===== src/rtl/usb_rx_decoder_if.sv =====
// USB receive-side signal bundle: raw D+/D- lines in, decoded byte stream and status strobes out.
interface usb_rx_decoder_if;
    logic       d_plus_in;
    logic       d_minus_in;
    logic [7:0] rx_data;
    logic       rx_valid;
    logic       rx_active;
    logic       rx_eop;
    logic       rx_error;

    modport master (
        input  d_plus_in, d_minus_in,
        output rx_data, rx_valid, rx_active, rx_eop, rx_error
    );

    modport slave (
        output d_plus_in, d_minus_in,
        input  rx_data, rx_valid, rx_active, rx_eop, rx_error
    );
endinterface


===== src/rtl/usb_rx_decoder.sv =====
// USB full-speed style receive decoder: line sync, bit timing, NRZI decode, SYNC match,
// bit unstuffing, byte assembly and EOP/error detection with one-cycle status strobes.
module usb_rx_decoder #(
    parameter int CLKS_PER_BIT = 8,
    parameter int SAMPLE_POINT = 3
) (
    input  logic             clk,
    input  logic             rst,
    usb_rx_decoder_if.master bus
);
    localparam int TW = (CLKS_PER_BIT > 1) ? $clog2(CLKS_PER_BIT) : 1;
    localparam logic [TW-1:0] T_LAST = TW'(CLKS_PER_BIT - 1);
    localparam logic [TW-1:0] T_SMP  = TW'(SAMPLE_POINT);

    typedef enum logic [2:0] {IDLE, SYNC, RECEIVE, EOP, ERR_WAIT} state_t;

    state_t          state;
    logic            dp_p0, dp_p1, dp_p2;
    logic            dm_p0, dm_p1;
    logic [TW-1:0]   timer;
    logic            prev_lvl;
    logic [2:0]      sync_cnt;
    logic [2:0]      bit_cnt;
    logic [2:0]      ones_cnt;
    logic [2:0]      j_cnt;
    logic            se0_two;
    logic            se0_seen;
    logic [6:0]      shreg;
    logic [7:0]      rx_data_q;
    logic            rx_valid_q, rx_active_q, rx_eop_q, rx_error_q;

    logic line_j, line_k, line_se0, line_se1, line_jk;
    logic sample, dbit, edge_dp, fault;

    // Stage p0/p1: two-flop synchronizer; p2 holds the previous synced D+ for edge detection.
    always_ff @(posedge clk) begin
        if (rst) begin
            dp_p0 <= 1'b1;
            dp_p1 <= 1'b1;
            dp_p2 <= 1'b1;
            dm_p0 <= 1'b0;
            dm_p1 <= 1'b0;
        end else begin
            dp_p0 <= bus.d_plus_in;
            dp_p1 <= dp_p0;
            dp_p2 <= dp_p1;
            dm_p0 <= bus.d_minus_in;
            dm_p1 <= dm_p0;
        end
    end

    always_comb begin
        line_j   = dp_p1 & ~dm_p1;
        line_k   = ~dp_p1 & dm_p1;
        line_se0 = ~dp_p1 & ~dm_p1;
        line_se1 = dp_p1 & dm_p1;
        line_jk  = line_j | line_k;
        edge_dp  = dp_p1 ^ dp_p2;
        sample   = (state != IDLE) && (timer == T_SMP);
        dbit     = (dp_p1 == prev_lvl);
        fault    = 1'b0;
        if (sample) begin
            case (state)
                SYNC:    fault = line_se1 | line_se0 | (dbit != (sync_cnt == 3'd7));
                RECEIVE: fault = line_se1 | (line_se0 && bit_cnt != 3'd0)
                               | (line_jk && ones_cnt == 3'd6 && dbit);
                EOP:     fault = line_se1 | line_k | (line_se0 && se0_two)
                               | (line_j && !se0_two);
                default: fault = 1'b0;
            endcase
        end
    end

    // Stage p1 -> outputs: receive FSM with registered strobes.
    always_ff @(posedge clk) begin
        if (rst) begin
            state       <= IDLE;
            timer       <= '0;
            prev_lvl    <= 1'b1;
            sync_cnt    <= '0;
            bit_cnt     <= '0;
            ones_cnt    <= '0;
            j_cnt       <= '0;
            se0_two     <= 1'b0;
            se0_seen    <= 1'b0;
            shreg       <= '0;
            rx_data_q   <= '0;
            rx_valid_q  <= 1'b0;
            rx_active_q <= 1'b0;
            rx_eop_q    <= 1'b0;
            rx_error_q  <= 1'b0;
        end else begin
            rx_valid_q <= 1'b0;
            rx_eop_q   <= 1'b0;
            rx_error_q <= 1'b0;
            if (edge_dp || timer == T_LAST)
                timer <= '0;
            else
                timer <= timer + 1'b1;

            if (fault) begin
                state       <= ERR_WAIT;
                rx_error_q  <= 1'b1;
                rx_active_q <= 1'b0;
                j_cnt       <= '0;
                se0_seen    <= 1'b0;
            end else begin
                case (state)
                    IDLE: begin
                        timer    <= '0;
                        prev_lvl <= 1'b1;
                        if (line_k) begin
                            state    <= SYNC;
                            sync_cnt <= '0;
                        end
                    end
                    SYNC: if (sample) begin
                        prev_lvl <= dp_p1;
                        sync_cnt <= sync_cnt + 3'd1;
                        if (sync_cnt == 3'd7) begin
                            state       <= RECEIVE;
                            rx_active_q <= 1'b1;
                            ones_cnt    <= 3'd1;
                            bit_cnt     <= '0;
                        end
                    end
                    RECEIVE: if (sample) begin
                        if (line_se0) begin
                            state   <= EOP;
                            se0_two <= 1'b0;
                        end else begin
                            prev_lvl <= dp_p1;
                            // Six ones in a row: this bit is a stuffed 0 and carries no data.
                            if (ones_cnt == 3'd6) begin
                                ones_cnt <= '0;
                            end else begin
                                ones_cnt <= dbit ? ones_cnt + 3'd1 : 3'd0;
                                shreg    <= {dbit, shreg[6:1]};
                                bit_cnt  <= bit_cnt + 3'd1;
                                if (bit_cnt == 3'd7) begin
                                    rx_data_q  <= {dbit, shreg};
                                    rx_valid_q <= 1'b1;
                                end
                            end
                        end
                    end
                    EOP: if (sample) begin
                        if (line_se0) begin
                            se0_two <= 1'b1;
                        end else begin
                            state       <= IDLE;
                            rx_eop_q    <= 1'b1;
                            rx_active_q <= 1'b0;
                            prev_lvl    <= 1'b1;
                            timer       <= '0;
                        end
                    end
                    ERR_WAIT: if (sample) begin
                        if (line_j) begin
                            if (se0_seen || j_cnt == 3'd7) begin
                                state    <= IDLE;
                                prev_lvl <= 1'b1;
                                timer    <= '0;
                            end else begin
                                j_cnt <= j_cnt + 3'd1;
                            end
                        end else begin
                            se0_seen <= line_se0;
                            j_cnt    <= '0;
                        end
                    end
                    default: state <= IDLE;
                endcase
            end
        end
    end

    assign bus.rx_data   = rx_data_q;
    assign bus.rx_valid  = rx_valid_q;
    assign bus.rx_active = rx_active_q;
    assign bus.rx_eop    = rx_eop_q;
    assign bus.rx_error  = rx_error_q;
endmodule


===== src/flat_wrapper.sv =====
// flat-port wrapper written by rule: the top's interface ports become plain ports
module usb_rx_decoder_flat 
#(
    parameter int CLKS_PER_BIT = 8,
    parameter int SAMPLE_POINT = 3
)
  (clk, rst, bus_d_plus_in, bus_d_minus_in, bus_rx_data, bus_rx_valid, bus_rx_active, bus_rx_eop, bus_rx_error);
  usb_rx_decoder_if bus_i ();
  input  logic clk;
  input  logic rst;
  input wire logic [$bits(bus_i.d_plus_in)-1:0] bus_d_plus_in;
  input wire logic [$bits(bus_i.d_minus_in)-1:0] bus_d_minus_in;
  output wire logic [$bits(bus_i.rx_data)-1:0] bus_rx_data;
  output wire logic [$bits(bus_i.rx_valid)-1:0] bus_rx_valid;
  output wire logic [$bits(bus_i.rx_active)-1:0] bus_rx_active;
  output wire logic [$bits(bus_i.rx_eop)-1:0] bus_rx_eop;
  output wire logic [$bits(bus_i.rx_error)-1:0] bus_rx_error;
  assign bus_i.d_plus_in = bus_d_plus_in;
  assign bus_i.d_minus_in = bus_d_minus_in;
  assign bus_rx_data = bus_i.rx_data;
  assign bus_rx_valid = bus_i.rx_valid;
  assign bus_rx_active = bus_i.rx_active;
  assign bus_rx_eop = bus_i.rx_eop;
  assign bus_rx_error = bus_i.rx_error;
  usb_rx_decoder #(.CLKS_PER_BIT(CLKS_PER_BIT), .SAMPLE_POINT(SAMPLE_POINT)) u_core (.clk(clk), .rst(rst), .bus(bus_i));
endmodule

===== config.mk =====
export PLATFORM = ihp-sg13g2
export DESIGN_NAME = usb_rx_decoder_flat
export DESIGN_NICKNAME = d
export VERILOG_FILES = /design/src/rtl/usb_rx_decoder_if.sv /design/src/rtl/usb_rx_decoder.sv /design/src/flat_wrapper.sv
export SDC_FILE = /design/constraint.sdc
export NUM_CORES = 1
export LEC_CHECK = 0
export BUFFER_PORTS_ARGS = -buffer_cell sg13g2_buf_2
export CAP_MARGIN = 20
export CORE_MARGIN = 25
export CORE_UTILIZATION = 59
export DETAILED_ROUTE_END_ITERATION = 7
export PLACE_DENSITY_LB_ADDON = 0.2
export SYNTH_ARGS = -nofsm -noshare
export SYNTH_HDL_FRONTEND = slang
export SYNTH_SLANG_ARGS = --single-unit
export TNS_END_PERCENT = 50

===== constraint.sdc =====
create_clock -name clk -period 2.8 [get_ports clk]
set_input_delay 0.42 -clock clk [delete_from_list [all_inputs] [get_ports clk]]
set_output_delay 0.42 -clock clk [all_outputs]
set_load 0.05 [all_outputs]

==> results.json, run 1 <==
{
  "multi_input_area_mm2": 0.002070,
  "synth_top_cell_area_share_pct": 48.95,
  "clkLatencyLatePin_ns": 0.23,
  "worst_pin_slew_ns": 0.4168,
  "clock_sinks": 45,
  "ios": 16,
  "p_total_mw": 1.165,
  "worst-setup-path-type": "register to register",
  "critPathRequiredTime_ns": 2.88,
  "netlist_top_cells_area": "dfrbpq_1, mux2_1, nor2_1, o21ai_1, nor2b_1",
  "synth_cell_types": 36,
  "min-delay-start": "u_core.dm_p0$_SDFF_PP0_",
  "dpl_cell_area_mm2": 0.004899,
  "setup.worst_path.end_class": "register",
  "ys_seq_area_share_pct": 48.95,
  "holdPathEnd": "u_core.dm_p1$_SDFF_PP0_",
  "drcViolationCount": 0,
  "start_util_pct": 62.33,
  "grt_max_degree": 9,
  "critPathLaunchType": "register",
  "h-tree-depth": 3,
  "p_leak_nw": 158.1,
  "ant_nets": 0,
  "holdWs_ns": 0.2667,
  "die_h_um": 137.4,
  "port_buffers": 15,
  "holdPathStages": 1,
  "synth_largest_area_cell": "dfrbpq_1",
  "drt_iter0_markers": 168,
  "peakVddDrop_uv": 1185,
  "cpMaxStageDelayCell": "nand3_1",
  "ys_seq_elements": 45,
  "rows": 22,
  "first_pass_iters": 4,
  "finalClockSkew_ns": 0.007423,
  "globalRouteOverflowTotal": 0,
  "grt_pass1_vias": 2018,
  "placed_cells": 327,
  "post-route-min-period_ns": 1.736,
  "cts_buffer_depth": 2,
  "rsz0062_at_grt": "false",
  "yosys_warnings": 1,
  "drv_cap": 0,
  "worstPathArrival_ns": 1.82,
  "metal4_usage_pct": 0.1180,
  "max_stage_delay_ns": 0.36,
  "wirelength_um": 7105,
  "cp_max_fo": 8,
  "crit_path_cell_trace": "buf_1 -> nand2b_2 -> mux2_1 -> o21ai_1 -> a21o_2 -> nand3_1 -> a221oi_1",
  "place_ws_ns": 1.068,
  "grt_first_pass_wirelength_um": 11860,
  "rr_endpoint": "u_core.bit_cnt[0]$_SDFFE_PP0P_",
  "period_share_pct": 62.00,
  "wl_per_cell_um": 20.96,
  "fin_util_pct": 69.84,
  "syn_area_per_cell_um2": 16.87,
  "hpwl_um": 5454,
  "hold_viol": 0,
  "gp_congestion": 0.4566,
  "min_path_type": "register to register",
  "fillers": 350,
  "holdBufCountCts": 0,
  "power.density_mw_per_mm2": 230.9,
  "synth_area_mm2": 0.004503,
  "gr-usage-metal2_pct": 13.36,
  "worst_r2r_path_depth": 7,
  "clk_pin_slew_ns": 0.05,
  "die_w_um": 137.4,
  "viasPerCell": 5.723,
  "setup_viol": 0,
  "setup_tns_ns": 0,
  "grt_use_metal3_pct": 8.503,
  "antenna_found_initial": 0,
  "status": "finished clean",
  "nets": 342,
  "cts_resized": 0,
  "relSlewSlack_pct": 83.38,
  "top_usage_layer": "Metal2",
  "dieArea_mm2": 0.01887,
  "cp_num_buf_inv": 1,
  "ys.flop_type": "dfrbpq_1",
  "crit_family": "compound AO/OA/AOI/OAI gates",
  "drv_fanout": 0,
  "cts_tree": "built",
  "fmax_ghz": 0.5760,
  "n_antenna_cell": 0,
  "drive_gt1_share_pct": 9.145,
  "grt_usage_pct": 5.359,
  "cts-root-buf": "buf_4",
  "synthToLayoutAreaGrowth_pct": 12.05,
  "final_cells": 339,
  "register_area_mm2": 0.002205,
  "regToRegSetupSlack_ns": 1.06,
  "r2r_start": "u_core.dp_p1$_SDFF_PP1_",
  "final_area_mm2": 0.005046,
  "core_area_mm2": 0.007225,
  "syn_inst": 267,
  "vias": 1940,
  "tapCellCount": 0,
  "cts_setup_buffers": 0,
  "cts_buffers": 9,
  "final_cell_mix": "dfrbpq_1, tiehi, nor2_1, o21ai_1, nor2b_1",
  "slew_violations": 0,
  "setup_ws_ns": 1.064
}
## per-layer routing
layer	part of all wire (%)	routed length [µm]
Metal2	53	3771
Metal4	2.6	186
Metal3	44	3137
Metal5	0.14	10
## final cells by class
cell class | instances | area share (%)
flip-flops and latches | 45 | 43.69
multi-input cells | 197 | 41.03
tie cells | 45 | 6.472
repair buffers | 29 | 4.711
clock buffers | 9 | 2.589
inverters | 11 | 1.187
clock inverters | 3 | 0.3236
## sequential cells by signal, summed over array words and instances, names as in the netlist, 3 cells and up
| register | count |
|---|---|
| u_core.state | 3 |
| u_core.j_cnt | 3 |
| u_core.timer | 3 |
| u_core.sync_cnt | 3 |
| u_core.bit_cnt | 3 |
| u_core.ones_cnt | 3 |
| u_core.shreg | 7 |
| u_core.bus.rx_data | 8 |
## how the worst max path moves through the flow
stage / from / endpoint / slack, ns / cells after the start
finish: u_core.dp_p1$_SDFF_PP1_ / u_core.bit_cnt[0]$_SDFFE_PP0P_ / 1.06 / 7
global route: u_core.dp_p1$_SDFF_PP1_ / u_core.bit_cnt[0]$_SDFFE_PP0P_ / 0.89 / 7
CTS: u_core.dp_p1$_SDFF_PP1_ / u_core.bit_cnt[0]$_SDFFE_PP0P_ / 1.03 / 7
detailed placement: u_core.dp_p1$_SDFF_PP1_ / u_core.bit_cnt[0]$_SDFFE_PP0P_ / 1.07 / 7
global placement: u_core.state[0]$_SDFFE_PP0P_ / u_core.bus.rx_data[1]$_SDFFE_PP0P_ / 1.13 / 8
floorplan: u_core.dp_p1$_SDFF_PP1_ / u_core.bus.rx_data[0]$_SDFFE_PP0P_ / 1.49 / 8
## synth_stat cells, types with 5 or more instances
| library cell | number |
|---|---|
| a21oi_1 | 14 |
| a221oi_1 | 8 |
| buf_1 | 5 |
| dfrbpq_1 | 45 |
| inv_1 | 11 |
| mux2_1 | 18 |
| nand2_1 | 15 |
| nand2b_1 | 8 |
| nand3_1 | 9 |
| nand4_1 | 7 |
| nor2_1 | 25 |
| nor2b_1 | 19 |
| nor3_1 | 12 |
| o21ai_1 | 20 |
| or2_1 | 12 |
## logic make-up (layout without fill, tap and decap cells)
family	count (synthesis)	after routing	share of synthesized area [%]
AND/OR/NAND/NOR	122	122	24.66
multiplexers	19	19	7.696
other	1	45	0.1612
flip-flops	45	45	48.95
buffers and inverters	24	52	4.915
XOR/XNOR	7	7	2.256
AO/OA/AOI/OAI	49	49	11.36
## power by group
group | internal (mW) | switching [mW]
Combinational | 0.0104 | 0.0238
Sequential | 0.865 | 0.00248
Clock | 0.121 | 0.142
Total | 0.997 | 0.168
Note: power is estimated with default switching activity, not from simulation.
==> run 2, diff against run 1 <==
--- a/config.mk
+++ b/config.mk
@@ -8,7 +8,7 @@
 export BUFFER_PORTS_ARGS = -buffer_cell sg13g2_buf_2
 export CAP_MARGIN = 20
 export CORE_MARGIN = 25
-export CORE_UTILIZATION = 59
+export CORE_UTILIZATION = 54
 export DETAILED_ROUTE_END_ITERATION = 7
 export PLACE_DENSITY_LB_ADDON = 0.2
 export SYNTH_ARGS = -nofsm -noshare
==> constraint.sdc (replaced) <==
create_clock -name clk -period 1.4 [get_ports clk]
set_input_delay 0.21 -clock clk [delete_from_list [all_inputs] [get_ports clk]]
set_output_delay 0.21 -clock clk [all_outputs]
set_load 0.05 [all_outputs]
==> run 2 against run 1 <==
- clock skew is 0.0030 ns higher
- via count increased by 13%
- sequential power rose by 99%
- register-to-register slack got worse by 1.0 ns
- setup slack lost 1.0 ns
- first-iteration DRC count shrank 8.9%
- maximum frequency is 25% higher
- global-route usage increased by 0.15 points
- clock-buffer cell count stayed put
- cell count is 14% higher
- critical path depth down 1
- design area up 8.5%
- largest cell class unchanged
- largest power group unchanged
==> results.json, run 2 (synthesis results as in run 1) <==
{
  "core_area_mm2": 0.007887,
  "min_path_type": "input port to register",
  "switchingPower_mw": 0.3393,
  "cp_max_fo": 4,
  "intPower_mw": 2.002,
  "antenna_found_initial": 0,
  "clock_sinks": 45,
  "worstPathArrival_ns": 1.50,
  "critPathRequiredTime_ns": 1.52,
  "dieArea_mm2": 0.01997,
  "setup_tns_ns": 0,
  "power.density_mw_per_mm2": 427.9,
  "ant_nets": 0,
  "grt_max_degree": 9,
  "viasPerCell": 5.674,
  "drt_iter0_markers": 153,
  "nets": 390,
  "post-route-min-period_ns": 1.386,
  "seq_power_share_pct": 74.1,
  "gp_congestion": 0.4731,
  "layout_commonest_cell": "buf_1",
  "placed_cells": 363,
  "worst_pin_slew_ns": 0.2151,
  "n_antenna_cell": 0,
  "crit_top_cell": "nand3_1",
  "cts_buffer_depth": 2,
  "grt_pass1_vias": 2151,
  "worst-setup-path-type": "register to register",
  "crit_family": "multiplexers",
  "dr.max_layer_used": "Metal5",
  "die_w_um": 141.3,
  "hold_viol": 0,
  "drv_cap": 0,
  "first_pass_iters": 4,
  "r2r_start": "u_core.sync_cnt[2]$_SDFFE_PP0P_",
  "drcViolationCount": 0,
  "start_util_pct": 57.10,
  "fmax_ghz": 0.7215,
  "metal2Wirelength_um": 4176,
  "globalRouteOverflowTotal": 0,
  "clkLatencyLatePin_ns": 0.24,
  "cp_num_buf_inv": 0,
  "setup_viol": 0,
  "metal3_length_um": 3219,
  "swShare_pct": 14.49,
  "grt_first_pass_wirelength_um": 12320,
  "rsz0062_at_grt": "true",
  "die_h_um": 141.3,
  "h-tree-depth": 3,
  "fin_util_pct": 69.38,
  "drive_gt1_share_pct": 13.95,
  "cpMaxStageDelayCell": "a221oi_1",
  "critPathLaunch": "u_core.sync_cnt[2]$_SDFFE_PP0P_",
  "slew_violations": 0,
  "rows": 23,
  "holdPathStages": 2,
  "grt_usage_pct": 5.511,
  "tapCellCount": 0,
  "max_stage_delay_ns": 0.23,
  "peakVddDrop_uv": 5278,
  "p_leak_nw": 174.3,
  "p_clk_share_pct": 22.6,
  "p_total_mw": 2.341,
  "worst_r2r_path_depth": 6,
  "finalClockSkew_ns": 0.01046,
  "rr_endpoint": "u_core.prev_lvl$_SDFFE_PP1P_",
  "drv_fanout": 0,
  "critPathLaunchType": "register",
  "relSlewSlack_pct": 91.42,
  "clk_pin_slew_ns": 0.05,
  "synthToLayoutAreaGrowth_pct": 21.51,
  "port_buffers": 15,
  "final_cells": 387,
  "period_share_pct": 99.00,
  "ios": 16,
  "crit_path_cell_trace": "nand3_1 -> xor2_1 -> mux2_2 -> nand3_1 -> a221oi_1 -> mux2_1",
  "wirelength_um": 7596,
  "wl_per_cell_um": 19.63,
  "hpwl_um": 5771,
  "status": "finished clean",
  "final_cell_mix": "buf_1, tiehi, dfrbpq_1, buf_2, nor2_1",
  "cts_buffers": 9,
  "holdPathEnd": "u_core.dm_p0$_SDFF_PP0_",
  "wl_metal4_um": 199,
  "largest_reg_flops": 8,
  "min-delay-start": "bus_d_minus_in",
  "cts-root-buf": "buf_4",
  "regToRegSetupSlack_ns": 0.01,
  "vias": 2196,
  "cts_tree": "built",
  "comb_power_share_pct": 3.3,
  "setup.worst_path.end_class": "register"
}
run 2: final cells by class:
type                            instances  area, µm²
Clock buffer                            9      130.6
Clock inverter                          3      16.33
Fill cell                             407       2415
Inverter                               11      59.88
Multi-Input combinational cell        197       2083
Sequential cell                        45       2217
Tie cell                               45      326.6
Timing Repair Buffer                   77      638.7
run 2: what timing repair did:
action | in CTS | in global routing
gates resized for setup | 1 | 20
setup buffers | 1 | 11
hold buffers | 0 | 0
pin swaps | 0 | 9
endpoints found under the setup margin | 5 | 31
run 2: how the worst max path moves through the flow:
stage                                         end  cells after the start  slack, ns
2_1_floorplan  u_core.bus.rx_data[0]$_SDFFE_PP0P_                      8       0.09
3_3_place_gp         u_core.shreg[6]$_SDFFE_PP0P_                      8       0.02
3_5_place_dp         u_core.prev_lvl$_SDFFE_PP1P_                      7       0.02
4_1_cts              u_core.prev_lvl$_SDFFE_PP1P_                      7    0.00003
5_1_grt              u_core.prev_lvl$_SDFFE_PP1P_                      6      -0.08
6_report             u_core.prev_lvl$_SDFFE_PP1P_                      6       0.01
run 2: through the flow:
step / instance area, µm² / hold slack [ns] / setup slack (ns)
after floorplan: 4823 / 0.2464 / 0.09178
after detailed placement: 5175 / 0.2616 / 0.02119
final: 5472 / 0.1341 / 0.01394
after CTS: 5331 / 0.1269 / 0.00002975
after global routing: 5472 / 0.1122 / -0.08200
after global placement: 5175 / 0.2539 / 0.01585
run 2: power by group through the flow:
stage / Clock [mW] / Combinational [mW] / Sequential, mW
5_1_grt: 0.597 / 0.0881 / 1.73
3_5_place_dp: 0 / 0.0724 / 1.76
2_1_floorplan: 0 / 0.0513 / 1.76
3_3_place_gp: 0 / 0.0717 / 1.76
6_report: 0.528 / 0.0784 / 1.73
4_1_cts: 0.546 / 0.0726 / 1.73
run 2: layer usage:
layer / track usage (%) / vias up
Metal2: 14.15 / 984
Metal1: - / 1163
Metal4: 0.07003 / 2
Metal3: 8.494 / 47
Metal5: 0 / -
